===== src/rtl/time_set_controller.sv =====
// Field-selection and increment controller for a clock set mode.
// Two debounced active-low keys drive a NONE/S1..S6 FSM with auto-repeat, timeout and blink.
module time_set_controller #(
  parameter int unsigned DEBOUNCE_CYCLES = 500000,
  parameter int unsigned BLINK_HALF      = 25000000,
  parameter int unsigned REPEAT_DELAY    = 25000000,
  parameter int unsigned REPEAT_PERIOD   = 10000000,
  parameter int unsigned TIMEOUT_TICKS   = 30
) (
  input  logic       inputClock,
  input  logic       nReset,
  input  logic       selectKey,
  input  logic       advanceKey,
  input  logic       tick1Hz,
  input  logic       pauseSwitch,
  output logic [3:0] selected,
  output logic [5:0] incPulse,
  output logic       runEnable,
  output logic [5:0] blankMask
);

  localparam int unsigned DbW   = $clog2(DEBOUNCE_CYCLES + 1);
  localparam int unsigned ArmW  = $clog2(DEBOUNCE_CYCLES + 3);
  localparam int unsigned BlW   = $clog2(BLINK_HALF + 1);
  localparam int unsigned RpMax = (REPEAT_DELAY > REPEAT_PERIOD) ? REPEAT_DELAY : REPEAT_PERIOD;
  localparam int unsigned RpW   = $clog2(RpMax + 1);
  localparam int unsigned ToW   = $clog2(TIMEOUT_TICKS + 1);

  localparam logic [DbW-1:0]  DbLast  = DbW'(DEBOUNCE_CYCLES - 1);
  localparam logic [ArmW-1:0] ArmLast = ArmW'(DEBOUNCE_CYCLES + 1);
  localparam logic [BlW-1:0]  BlLast  = BlW'(BLINK_HALF - 1);
  localparam logic [RpW-1:0]  DelLast = RpW'(REPEAT_DELAY - 1);
  localparam logic [RpW-1:0]  PerLast = RpW'(REPEAT_PERIOD - 1);
  localparam logic [ToW-1:0]  ToLast  = ToW'(TIMEOUT_TICKS - 1);

  typedef enum logic [2:0] {StNone, StS1, StS2, StS3, StS4, StS5, StS6} state_e;

  // Index 0 = select key, index 1 = advance key.
  logic [1:0]      raw_keys;
  logic [1:0]      sync1_q, sync2_q, acc_q, armed_q, press_q;
  logic [DbW-1:0]  db_cnt_q  [2];
  logic [ArmW-1:0] arm_cnt_q [2];

  state_e          state_q, state_d;
  logic [ToW-1:0]  to_cnt_q, to_cnt_d;
  logic [RpW-1:0]  rpt_cnt_q, rpt_cnt_d;
  logic            rpt_run_q, rpt_run_d;
  logic            rpt_per_q, rpt_per_d;
  logic [BlW-1:0]  bl_cnt_q, bl_cnt_d;
  logic            phase_q, phase_d;
  logic [5:0]      inc_q, inc_d;
  logic [5:0]      blank_q, blank_d;
  logic            run_q, run_d;

  logic            sel_ev, adv_ev, in_set, stay, entering, fire;
  logic [2:0]      idx_q, idx_d;

  assign raw_keys = {advanceKey, selectKey};

  // A key stays disarmed after reset until it has read released long enough, so a key
  // held across reset can never produce a press event.
  always_ff @(posedge inputClock) begin
    if (!nReset) begin
      sync1_q <= 2'b11;
      sync2_q <= 2'b11;
      acc_q   <= 2'b11;
      armed_q <= 2'b00;
      press_q <= 2'b00;
      for (int k = 0; k < 2; k++) begin
        db_cnt_q[k]  <= '0;
        arm_cnt_q[k] <= '0;
      end
    end else begin
      sync1_q <= raw_keys;
      sync2_q <= sync1_q;
      for (int k = 0; k < 2; k++) begin
        press_q[k] <= 1'b0;
        if (sync2_q[k] == acc_q[k]) begin
          db_cnt_q[k] <= '0;
        end else if (db_cnt_q[k] == DbLast) begin
          db_cnt_q[k] <= '0;
          acc_q[k]    <= sync2_q[k];
          press_q[k]  <= ~sync2_q[k] & armed_q[k];
        end else begin
          db_cnt_q[k] <= db_cnt_q[k] + 1'b1;
        end
        if (!armed_q[k]) begin
          if (!sync2_q[k]) begin
            arm_cnt_q[k] <= '0;
          end else if (arm_cnt_q[k] == ArmLast) begin
            armed_q[k] <= 1'b1;
          end else begin
            arm_cnt_q[k] <= arm_cnt_q[k] + 1'b1;
          end
        end
      end
    end
  end

  always_ff @(posedge inputClock) begin
    if (!nReset) begin
      state_q   <= StNone;
      to_cnt_q  <= '0;
      rpt_cnt_q <= '0;
      rpt_run_q <= 1'b0;
      rpt_per_q <= 1'b0;
      bl_cnt_q  <= '0;
      phase_q   <= 1'b0;
      inc_q     <= '0;
      blank_q   <= '0;
      run_q     <= ~pauseSwitch;
    end else begin
      state_q   <= state_d;
      to_cnt_q  <= to_cnt_d;
      rpt_cnt_q <= rpt_cnt_d;
      rpt_run_q <= rpt_run_d;
      rpt_per_q <= rpt_per_d;
      bl_cnt_q  <= bl_cnt_d;
      phase_q   <= phase_d;
      inc_q     <= inc_d;
      blank_q   <= blank_d;
      run_q     <= run_d;
    end
  end

  always_comb begin
    sel_ev    = press_q[0];
    adv_ev    = press_q[1];
    in_set    = (state_q != StNone);
    state_d   = state_q;
    to_cnt_d  = to_cnt_q;
    rpt_cnt_d = rpt_cnt_q;
    rpt_run_d = rpt_run_q;
    rpt_per_d = rpt_per_q;
    bl_cnt_d  = bl_cnt_q;
    phase_d   = phase_q;
    fire      = 1'b0;
    idx_q     = 3'(state_q) - 3'd1;

    if (sel_ev) begin
      state_d = (state_q == StS6) ? StNone : state_e'(3'(state_q) + 3'd1);
    end else if (in_set && !adv_ev && tick1Hz && (to_cnt_q == ToLast)) begin
      state_d = StNone;
    end

    stay     = (state_d == state_q);
    entering = (state_d != StNone) && !stay;
    idx_d    = 3'(state_d) - 3'd1;

    if (sel_ev || adv_ev || !in_set) begin
      to_cnt_d = '0;
    end else if (tick1Hz) begin
      to_cnt_d = (to_cnt_q == ToLast) ? '0 : to_cnt_q + 1'b1;
    end

    // Auto-repeat runs only from a genuine press in a set state; any state change stops it.
    if (adv_ev && !sel_ev && in_set && stay) begin
      fire      = 1'b1;
      rpt_run_d = 1'b1;
      rpt_per_d = 1'b0;
      rpt_cnt_d = '0;
    end else if (rpt_run_q) begin
      if (!stay || acc_q[1]) begin
        rpt_run_d = 1'b0;
        rpt_cnt_d = '0;
      end else if (rpt_cnt_q == (rpt_per_q ? PerLast : DelLast)) begin
        fire      = 1'b1;
        rpt_per_d = 1'b1;
        rpt_cnt_d = '0;
      end else begin
        rpt_cnt_d = rpt_cnt_q + 1'b1;
      end
    end

    if ((state_d == StNone) || entering || fire) begin
      bl_cnt_d = '0;
      phase_d  = 1'b0;
    end else if (bl_cnt_q == BlLast) begin
      bl_cnt_d = '0;
      phase_d  = ~phase_q;
    end else begin
      bl_cnt_d = bl_cnt_q + 1'b1;
    end

    inc_d   = fire ? (6'd1 << idx_q) : 6'd0;
    blank_d = (state_d == StNone) ? 6'd0 : ({5'd0, phase_d} << idx_d);
    run_d   = (state_d == StNone) && !pauseSwitch;
  end

  assign selected  = {1'b0, state_q};
  assign incPulse  = inc_q;
  assign runEnable = run_q;
  assign blankMask = blank_q;

endmodule


===== config.mk =====
export PLATFORM = ihp-sg13g2
export DESIGN_NAME = time_set_controller
export DESIGN_NICKNAME = d
export VERILOG_FILES = /design/src/rtl/time_set_controller.sv
export SDC_FILE = /design/constraint.sdc
export NUM_CORES = 1
export LEC_CHECK = 0
export BUFFER_PORTS_ARGS = -buffer_cell sg13g2_buf_4
export CAP_MARGIN = 20
export CORE_ASPECT_RATIO = 0.7
export CORE_MARGIN = 30
export CORE_UTILIZATION = 25
export DETAILED_ROUTE_END_ITERATION = 8
export PLACE_DENSITY = 0.43
export SETUP_SLACK_MARGIN = 0.02
export SLEW_MARGIN = 0
export SYNTH_ARGS = -nofsm -noshare
export SYNTH_HDL_FRONTEND = slang
export SYNTH_SLANG_ARGS = --single-unit
export TNS_END_PERCENT = 30

===== constraint.sdc =====
create_clock -name inputClock -period 1.5 [get_ports inputClock]
set_clock_uncertainty 0.2 [all_clocks]
set_input_delay 0.15 -clock inputClock [delete_from_list [all_inputs] [get_ports inputClock]]
set_output_delay 0.15 -clock inputClock [all_outputs]
set_load 0.005 [all_outputs]

==> metrics.txt, run 1 <==
status=finished with violations; failing checks=fanout limit; most frequent CP cell=buf_4; Detailed Place HPWL=19,000 um; switching power=1.79 mW; switch share=14.5%; die height=264 um; min cycle time layout=1.48 ns; slowest CP cell=dfrbpq_1; area of the die=0.0930 sq mm; IO Port Bufs=21; Seq pwr share=46.9%; post-synthesis cell area=0.0149 sq mm; number of setup violations in the final report=0; well tap count=0; Initial Util=25.5%; routed wl Metal3=12,800 um; first-pass GRT wire length=40,200 um; Leak Pwr=2520 nW; Worst Path Required=1.44 ns; Crit path largest cell delay=0.22 ns; Distinct cells, synth=36; Post-Route Utilization=33.6%; HP Class=register to register; critical path arrival=1.42 ns; RSZ-0062 raised after global routing=true; Final Hold Fails=0; max-slew violations=0; Metal4 wire length=38 um; Detailed Route WL=24,900 um; FILL cells=3,812; fin crit share=98.8%; pin count of the biggest net entering global routing=17; H-tree depth=5; clk slew on worst S/H paths=0.02 ns; Worst Path Max Fanout=4; commonest non-fill, non-tap cell in the layout=tiehi; Post-DRT Antenna Nets=0; fraction of layout cells with a size suffix above 1=13.2%; initial antenna violation count=0; Mapped Cells=870; area grow syn2layout=31.7%; Fmax=0.675 GHz; via density per instance=5.24; setup TNS=0 ns; combinational share of power=1.3%; drt wl/cell=21.0 um; top sig layer=Metal4; # IOs=23; internal power=10.6 mW; Clock Latency Late Sink=0.29 ns; FP Rows=53; CP startpoint kind=register; CP Class=register to register; Clock power frac=51.9%; Overflow after GRT=0; CTS root buf=buf_16; Clock Sinks=160; Synth warnings=1; sequential fraction of the synthesis area=52.6%; CP Capture Type=register; Die X=352 um; Longest Clk Path Bufs=3; PwrDens=630 mW/mm^2; drt initial violations=158; worst path cell trace=nand4_1 -> nor4_2 -> a22oi_1 -> buf_4 -> o21ai_1 -> buf_4 -> buf_8 -> a221oi_1; DP Cell Count=1,107; vias in the first global route=6,788; hold_ws=0.0772 ns; post-synthesis register bit count=160; max-fanout violation count=1; DRT Pass-1 Iters=4; fin cells=1,189; nets=1,196; Post-Syn Area per Cell=17.1 sq um; worst IR drop on VDD=18.2 mV; Final Total Pwr=12.4 mW; Inserted Clock Buffers=49; GR Util All Layers=3.60%; relative slew slack=87.6%; commonest cells after routing, fill and taps aside=160 x tiehi, 156 x dfrbpq_1, 110 x buf_1; Least-Margin Pin Slew=0.312 ns; TritonCTS clock tree=done; CORE AREA=0.0584 sq mm; Residual DRC=0; number of max-cap violations=0; via count=6,227; wl on Metal2=12,100 um; ant diodes=0; routability cong.=0.455
## per-layer routing
metal	vias to the layer above	global-route usage, %
Metal3	15	7.05
Metal2	2668	7.34
Metal4	0	0
Metal5	-	0
Metal1	3544	-
## path summary, 6_finish.rpt
| kind | slack [ns] | cells after the start | startpoint | end |
|---|---|---|---|---|
| min reg2reg | 0.08 | 1 | sync1_q[0]$_SDFF_PN1_ | sync2_q[0]$_SDFF_PN1_ |
| min | 0.08 | 1 | sync1_q[0]$_SDFF_PN1_ | sync2_q[0]$_SDFF_PN1_ |
| max reg2reg | 0.02 | 8 | rpt_cnt_q[13]$_SDFFE_PP0P_ | rpt_cnt_q[21]$_SDFFE_PP0P_ |
| max | 0.02 | 8 | rpt_cnt_q[13]$_SDFFE_PP0P_ | rpt_cnt_q[21]$_SDFFE_PP0P_ |
## power by group through the flow
stage / Sequential (mW) / Clock (mW) / Combinational [mW]
floorplan: 5.84 / 0 / 0.0951
global placement: 5.84 / 0 / 0.132
detailed placement: 5.84 / 0 / 0.132
CTS: 5.80 / 6.52 / 0.144
global route: 5.80 / 6.72 / 0.183
finish: 5.80 / 6.41 / 0.157
## critical path, delay by kind of cell, from the launching register on
kind                   cells  cell delay [ns]
AO/OA/AOI/OAI              3             0.23
buffers and inverters      3             0.35
AND/OR/NAND/NOR            2             0.34
flip-flops                 1             0.22
## cell usage after synthesis
cell      instances  area share (%)
nor2_1          128             6.2
xnor2_1          58             5.7
or4_1             4            0.39
nand4_1          42             3.1
a221oi_1          5            0.49
and3_1            6            0.51
a22oi_1           5            0.36
nand3b_1          2            0.17
xor2_1           55             5.4
nor3_2            1            0.11
nor3_1           34             2.1
nor2_2            1           0.073
a21o_1            4            0.34
or3_1             8            0.68
buf_16            1            0.30
and4_1           18             1.8
a21oi_1          24             1.5
nand3_1          45             2.7
nand2b_1         19             1.2
o21ai_1          21             1.3
a21oi_2           3            0.29
and2_1           18             1.1
buf_4             4            0.39
mux2_1            1            0.12
nor4_2            4            0.58
tielo             1           0.049
nor2b_1           5            0.30
nor4_1           30             2.2
or2_1             6            0.37
inv_1            41             1.5
buf_2            17             1.0
nand2_1          56             2.7
tiehi             1           0.049
buf_1            38             1.9
buf_8             4            0.63
dfrbpq_1        160              53
## kinds of logic after synthesis
group / after synthesis / synth area share, %
buffers and inverters: 105 / 5.71
XOR/XNOR: 113 / 11.0
AO/OA/AOI/OAI: 62 / 4.22
AND/OR/NAND/NOR: 427 / 26.2
multiplexers: 1 / 0.122
flip-flops: 160 / 52.6
other: 2 / 0.0974
## flip-flops by register name (all words and copies together), names as in the netlist
register and cells:
sync2_q 2, rpt_run_q 1, blankMask 6, phase_q 1, rpt_cnt_q 25, runEnable 1, rpt_per_q 1, state_q 3
acc_q 2, arm_cnt_q 38, sync1_q 2, armed_q 2, db_cnt_q 38, press_q 2, to_cnt_q 5, incPulse 6
bl_cnt_q 25
## cell type report
cell class | count | area, sq um | share of cell area [%]
Sequential cell | 160 | 7850 | 40.0
Multi-Input combinational cell | 603 | 6390 | 32.6
Clock buffer | 50 | 2230 | 11.4
Timing Repair Buffer | 174 | 1760 | 8.99
Tie cell | 161 | 1170 | 5.96
Inverter | 41 | 223 | 1.14
## through the flow
stage,setup slack (ns),area [sq um]
4_1_cts,-0.00711,19100
5_1_grt,-0.0652,19600
3_5_place_dp,-0.0525,16700
6_report,0.0182,19600
3_3_place_gp,-0.0270,16700
2_1_floorplan,0.00712,16100
## repair_timing
item	in CTS	in global routing
hold endpoints to repair	17	0
hold buffers	7	0
gates resized for setup	1	59
setup buffers	4	21
pin swaps	8	41
setup endpoints to repair	37	87
Note: power is estimated with default switching activity, not from simulation.
==> inputs of run 2 (changes only) <==
SETUP_SLACK_MARGIN = 0.15   (was 0.02)
==> run 2 against run 1 <==
Net effect: the run still ends with fanout limit unresolved; critical path depth fell by 1; final area rose by 2.4%; combinational power barely moved; setup slack improved by 0.020 ns; total power rose by 0.38%; register-to-register slack improved by 0.02 ns; sequential cell count did not move; largest power group unchanged; sequential power barely moved; non-clock buffer count did not move.
==> metrics.txt, run 2 (synthesized netlist as in run 1, its figures left out) <==
drt initial violations=200 (was 158); GR Util All Layers=3.68% (was 3.60%); commonest non-fill, non-tap cell in the layout=tiehi (unchanged); FILL cells=3,762 (was 3,812); number of setup violations in the final report=0 (unchanged); CP Capture Type=register (unchanged); die height=264 um (unchanged); Worst Path Max Fanout=7 (was 4); Longest Clk Path Bufs=3 (unchanged); DRT Pass-1 Iters=4 (unchanged); vias in the first global route=6,823 (was 6,788); status=finished with violations (unchanged); HP Class=primary input to register (was register to register); ant diodes=0 (unchanged); via count=6,359 (was 6,227); hold_ws=0.0185 ns (was 0.0772 ns); Leak Pwr=2510 nW (was 2520 nW); worst IR drop on VDD=70.0 mV (was 18.2 mV); fraction of layout cells with a size suffix above 1=21.2% (was 13.2%); Final Hold Fails=0 (unchanged); Residual DRC=0 (unchanged); FP Rows=53 (unchanged); number of max-cap violations=0 (unchanged); reg-to-reg critical path startpoint=rpt_cnt_q[1]$_SDFFE_PP0P_ (was rpt_cnt_q[13]$_SDFFE_PP0P_); Fmax=0.684 GHz (was 0.675 GHz); IO Port Bufs=21 (unchanged); TritonCTS clock tree=done (unchanged); area grow syn2layout=34.9% (was 31.7%); most frequent CP cell=nand4_1 (was buf_4); Crit path largest cell delay=0.25 ns (was 0.22 ns); max-slew violations=0 (unchanged); Die X=352 um (unchanged); H-tree depth=5 (unchanged); Initial Util=25.5% (unchanged); pin count of the biggest net entering global routing=17 (unchanged); via density per instance=5.34 (was 5.24); Inserted Clock Buffers=49 (unchanged); Final Total Pwr=12.4 mW (about the same); setup TNS=0 ns (unchanged); Post-DRT Antenna Nets=0 (unchanged); Least-Margin Pin Slew=0.358 ns (was 0.312 ns); initial antenna violation count=0 (unchanged); relative slew slack=85.7% (was 87.6%); commonest cells after routing, fill and taps aside=160 x tiehi, 123 x dfrbpq_1, 103 x buf_1 (was 160 x tiehi, 156 x dfrbpq_1, 110 x buf_1); Clock Sinks=160 (unchanged); fin crit share=97.4% (was 98.8%); CP startpoint kind=register (unchanged); routability cong.=0.460 (was 0.455); Critical path buffers and inverters=2 (was 3); DP Cell Count=1,091 (was 1,107); worst setup path startpoint=rpt_cnt_q[1]$_SDFFE_PP0P_ (was rpt_cnt_q[13]$_SDFFE_PP0P_); clk slew on worst S/H paths=0.02 ns (about the same); FF+latch area=0.00791 sq mm (was 0.00785 sq mm); Detailed Place HPWL=18,500 um (was 19,000 um); max-fanout violation count=1 (unchanged); critical path's top delay family=simple AND/OR/NAND/NOR gates (was buffers and inverters); CORE AREA=0.0584 sq mm (unchanged); RSZ-0062 raised after global routing=true (unchanged); CTS root buf=buf_16 (unchanged); fin cells=1,191 (was 1,189); slowest CP cell=or3_2 (was dfrbpq_1); min cycle time layout=1.46 ns (was 1.48 ns); Overflow after GRT=0 (unchanged); Setup WS pre-CTS=-0.0469 ns (was -0.0525 ns); first-pass GRT wire length=40,800 um (was 40,200 um); well tap count=0 (unchanged); Multi-input gate area=0.00669 sq mm (was 0.00639 sq mm); Detailed Route WL=25,500 um (was 24,900 um); HP Start=nReset (was sync1_q[0]$_SDFF_PN1_); area of the die=0.0930 sq mm (unchanged); biggest regs=arm_cnt_q (38), db_cnt_q (38) (unchanged); worst path cell trace=nand4_1 -> buf_4 -> nor3_2 -> nand4_1 -> buf_1 -> or3_2 -> a21oi_1 (was nand4_1 -> nor4_2 -> a22oi_1 -> buf_4 -> o21ai_1 -> buf_4 -> buf_8 -> a221oi_1); Worst Path Required=1.47 ns (was 1.44 ns); Clock Latency Late Sink=0.29 ns (about the same); Worst Setup Slack, final=0.0384 ns (was 0.0182 ns); nets=1,196 (unchanged); CP Class=register to register (unchanged); failing checks=fanout limit (unchanged); drt wl/cell=21.4 um (was 21.0 um); PwrDens=618 mW/mm^2 (was 630 mW/mm^2); critical path arrival=1.43 ns (was 1.42 ns); # IOs=23 (unchanged)
[run 2: changes by cell type in the layout (fill, tap and decap cells not counted), moves of 7 or more]
cell / before / now
dfrbpq_1: 156 / 123
dfrbpq_2: 4 / 37
nor2_1: 109 / 85
nor2_2: 20 / 44
nor3_1: 30 / 20
nor3_2: 5 / 15
buf_8: 6 / 15
nor4_1: 24 / 15
nor4_2: 10 / 19
buf_1: 110 / 103
[run 2: stage by stage]
step                      util [%]  instance area [sq um]
after floorplan                  -                  16200
after global placement        28.5                  16700
after detailed placement      28.5                  16700
after CTS                     33.1                  19300
after global routing          34.4                  20100
final                         34.4                  20100
[run 2: worst paths after layout]
check / to / slack (ns) / cells after the start
worst max-delay path: incPulse[1]$_SDFF_PP0_ / 0.04 / 7
worst min-delay path: rpt_run_q$_SDFF_PN0_ / 0.02 / 4
worst max register to register: incPulse[1]$_SDFF_PP0_ / 0.04 / 7
worst min register to register: sync2_q[0]$_SDFF_PN1_ / 0.06 / 1
[run 2: power by group]
| part | switching [mW] | internal [mW] | total (mW) |
|---|---|---|---|
| Sequential | 0.0101 | 5.80 | 5.81 |
| Clock | 1.70 | 4.75 | 6.45 |
| Combinational | 0.104 | 0.0535 | 0.158 |
| Total | 1.82 | 10.6 | 12.4 |
[run 2: per-layer routing]
layer | part of all wire (%) | wire (um) | up-vias | GRT usage, %
Metal4 | 0.46 | 116 | 0 | 0
Metal1 | - | - | 3545 | -
Metal2 | 50 | 12600 | 2786 | 7.68
Metal3 | 50 | 12700 | 28 | 7.04
Metal5 | 0 | 0 | - | 0
[run 2: worst register-to-register path, stage by stage (launching register included)]
cell	delay (ns)
dfrbpq_2	0.19
nand4_1	0.12
buf_4	0.12
nor3_2	0.11
nand4_1	0.15
buf_1	0.11
or3_2	0.25
a21oi_1	0.09
[run 2: final cells by class]
type | instances | share of cell area (%)
multi-input combinational | 603 | 33.3
sequential | 160 | 39.3
inverter | 41 | 1.11
tie | 161 | 5.81
clock buffer | 52 | 11.2
timing repair buffer | 174 | 9.29
[run 2: timing repair]
action,in CTS,in global routing
gates cloned,0,0
setup buffers,12,27
hold endpoints to repair,11,0
pin swaps,29,103
gates resized for setup,28,127
hold buffers,9,0
endpoints found under the setup margin,103,139
==> inputs of run 3 (changes only) <==
ABC_AREA = 1   (was default)
RECOVER_POWER = 50   (was default)
==> run 3 against run 2 <==
Net effect: the flow finishes with violations (fanout limit, setup timing); fmax decreased by 24%; die area is 4.8% lower; hold slack gained 0.041 ns; clock power barely moved; combinational power rose by 8%; total power up 0.24%; register-to-register slack lost 0.47 ns; critical path type unchanged; critical endpoint is now bl_cnt_q[23]$_SDFF_PP0_; highest routed layer unchanged.
==> metrics.txt, run 3 <==
hold path cells=1 (was 4); CORE AREA=0.0556 sq mm (was 0.0584 sq mm); CP startpoint kind=register (unchanged); max-fanout violation count=1 (unchanged); most frequent cell after synthesis=nor2_1 (was dfrbpq_1); Mapped Cells=916 (was 870); hold_ws=0.0595 ns (was 0.0185 ns); CP Class=register to register (unchanged); status=finished with violations (unchanged); Critical path buffers and inverters=1 (was 2); IO Port Bufs=21 (unchanged); via density per instance=4.70 (was 5.34); Post-synth top flop=dfrbpq_1 (unchanged); die height=258 um (was 264 um); number of setup violations in the final report=105 (was 0); Longest Clk Path Bufs=3 (unchanged); nets=1,525 (was 1,196); Distinct cells, synth=32 (was 36); post-synthesis register bit count=160 (unchanged); Synth warnings=1 (unchanged); setup TNS=-30.08 ns (was 0 ns); biggest regs=arm_cnt_q (38), db_cnt_q (38) (unchanged); Post-Syn Area per Cell=15.3 sq um (was 17.1 sq um); Final Total Pwr=12.4 mW (about the same); r2r setup slk=-0.43 ns (was 0.04 ns); FILL cells=3,553 (was 3,762); Residual DRC=0 (unchanged); Inserted Clock Buffers=49 (unchanged); initial antenna violation count=0 (unchanged); # IOs=23 (unchanged); well tap count=0 (unchanged); HP Class=register to register (was primary input to register); area grow syn2layout=54.9% (was 34.9%); post-synth top area share=55.9% (was 52.6%); Least-Margin Pin Slew=0.331 ns (was 0.358 ns); Crit path largest cell delay=0.19 ns (was 0.25 ns); worst IR drop on VDD=9.75 mV (was 70.0 mV); Clock Latency Late Sink=0.29 ns (about the same); drt initial violations=147 (was 200); Post-synth top cells=163 x nor2_1, 160 x dfrbpq_1, 145 x inv_1 (was 160 x dfrbpq_1, 128 x nor2_1, 58 x xnor2_1); Post-DRT Antenna Nets=0 (unchanged); Worst Setup Slack, final=-0.434 ns (was 0.0384 ns); Overflow after GRT=0 (unchanged); cell area after placement=0.0180 sq mm (was 0.0167 sq mm); Post-Route Utilization=39.1% (was 34.4%); fraction of layout cells with a size suffix above 1=20.0% (was 21.2%); Final Hold Fails=0 (unchanged); min cycle time layout=1.93 ns (was 1.46 ns); post-synthesis cell area=0.0140 sq mm (was 0.0149 sq mm); commonest non-fill, non-tap cell in the layout=buf_1 (was tiehi); number of max-cap violations=0 (unchanged); PwrDens=573 mW/mm^2 (was 618 mW/mm^2); Clock Sinks=160 (unchanged); Worst Path Required=1.47 ns (about the same); most frequent CP cell=nor3_2 (was nand4_1); Die X=343 um (was 352 um); first-pass GRT wire length=42,600 um (was 40,800 um); GR Util All Layers=3.97% (was 3.68%); RSZ-0062 raised after global routing=true (unchanged); sequential fraction of the synthesis area=55.9% (was 52.6%); via count=7,141 (was 6,359); routability cong.=0.470 (was 0.460); Fmax=0.517 GHz (was 0.684 GHz); ant diodes=0 (unchanged); critical path's top delay family=simple AND/OR/NAND/NOR gates (unchanged); CP Capture Type=register (unchanged); main area contributors after synthesis=dfrbpq_1 56%, nor2_1 8.4%, nor3_1 7.5% (was dfrbpq_1 53%, nor2_1 6.2%, xnor2_1 5.7%); vias in the first global route=7,728 (was 6,823); worst setup path startpoint=bl_cnt_q[2]$_SDFF_PP0_ (was rpt_cnt_q[1]$_SDFFE_PP0P_); DRT Pass-1 Iters=4 (unchanged); Detailed Place HPWL=18,900 um (was 18,500 um); relative slew slack=86.8% (was 85.7%); HP Start=sync1_q[0]$_SDFF_PN1_ (was nReset); Crit Reg-Reg Endpoint=bl_cnt_q[23]$_SDFF_PP0_ (was incPulse[1]$_SDFF_PP0_); area of the die=0.0885 sq mm (was 0.0930 sq mm); Worst Path Max Fanout=4 (was 7); max-slew violations=0 (unchanged); failing checks=fanout limit, setup timing (was fanout limit); TritonCTS clock tree=done (unchanged); post-route cell area=0.0217 sq mm (was 0.0201 sq mm); Detailed Route WL=25,900 um (was 25,500 um); critical path arrival=1.91 ns (was 1.43 ns); cell taking the most area after synthesis=dfrbpq_1 (unchanged); fin crit share=129% (was 97.4%); Initial Util=25.2% (was 25.5%); commonest cells after routing, fill and taps aside=342 x buf_1, 160 x tiehi, 148 x dfrbpq_1 (was 160 x tiehi, 123 x dfrbpq_1, 103 x buf_1); Worst Hold End=sync2_q[0]$_SDFF_PN1_ (was rpt_run_q$_SDFF_PN0_); reg-to-reg critical path startpoint=bl_cnt_q[2]$_SDFF_PP0_ (was rpt_cnt_q[1]$_SDFFE_PP0P_); drt wl/cell=17.0 um (was 21.4 um); pin count of the biggest net entering global routing=17 (unchanged); worst path cell trace=nand3_1 -> nor3_2 -> nand4_1 -> nor3_2 -> nand4_1 -> nor3_2 -> nand4_1 -> nor3_2 -> buf_1 -> nand2_2 -> nand2_2 -> and3_1 (was nand4_1 -> buf_4 -> nor3_2 -> nand4_1 -> buf_1 -> or3_2 -> a21oi_1); H-tree depth=5 (unchanged); clk slew on worst S/H paths=0.02 ns (about the same); R2R cell count=12 (was 7); slowest CP cell=nand4_1 (was or3_2); CTS root buf=buf_16 (unchanged); Leak Pwr=2230 nW (was 2510 nW); FP Rows=52 (was 53)
run 3: cell types whose count changed in the layout (fill, tap and decap cells not counted), moves of 20 or more:
cell / change
buf_4: -21
nand2_2: +34
nor2_1: +43
buf_1: +239
inv_1: +80
nand3_1: -20
dfrbpq_1: +25
nor3_2: +41
inv_2: +23
dfrbpq_2: -25
xnor2_1: -40
xor2_1: -51
nor3_1: +45
run 3: final cells by class:
| class | count | area [sq um] | share of cell area (%) |
|---|---|---|---|
| repair buffers | 417 | 3620 | 16.7 |
| multi-input cells | 585 | 5980 | 27.6 |
| flip-flops and latches | 160 | 7860 | 36.2 |
| clock buffers | 52 | 2240 | 10.3 |
| inverters | 145 | 836 | 3.85 |
| tie cells | 161 | 1170 | 5.38 |
run 3: worst max-delay path by stage:
stage | end | slack [ns] | cells past startpoint
2_1_floorplan | bl_cnt_q[24]$_SDFF_PP0_ | -0.48 | 11
3_3_place_gp | bl_cnt_q[21]$_SDFF_PP0_ | -0.50 | 15
3_5_place_dp | bl_cnt_q[21]$_SDFF_PP0_ | -0.49 | 15
4_1_cts | bl_cnt_q[14]$_SDFF_PP0_ | -0.43 | 15
5_1_grt | bl_cnt_q[23]$_SDFF_PP0_ | -0.60 | 12
6_report | bl_cnt_q[23]$_SDFF_PP0_ | -0.43 | 12
run 3: logic make-up (layout without fill, tap and decap cells):
group                     after synthesis  in the layout  share of synthesized area (%)
DFF                                   160            160                           55.9
other                                   2            161                          0.104
AOI/OAI and AO/OA                      61             61                           4.17
xor gates and xnor gates               22             22                           2.28
and+or+nand+nor                       502            502                           30.4
buffers and inverters                 169            614                           7.13
run 3: power breakdown:
| group | total (mW) | internal [mW] | switching, mW |
|---|---|---|---|
| Combinational | 0.171 | 0.0607 | 0.110 |
| Sequential | 5.80 | 5.79 | 0.00509 |
| Clock | 6.48 | 4.75 | 1.73 |
| Total | 12.4 | 10.6 | 1.84 |
run 3: per-stage QoR:
stage | std cells | setup WS [ns]
floorplan | 1075 | -0.483
global placement | 1386 | -0.500
detailed placement | 1386 | -0.490
CTS | 1506 | -0.429
global route | 1520 | -0.599
finish | 1520 | -0.434
run 3: per-layer routing:
metal   part of all wire [%]  routed length (um)  track usage, %
Metal2                    48               12600            8.15
Metal3                    51               13300            7.73
Metal4                  0.29                  75               0
Metal5                     0                   0               0
run 3: timing repair:
item                                   in CTS  in global routing
cloned                                      0                  0
setup endpoints to repair                 143                151
setup buffers                              60                 14
endpoints found under the hold margin       8                  0
hold buffers                                8                  0
pin swaps                                  41                 34
gates resized for setup                    72                 90
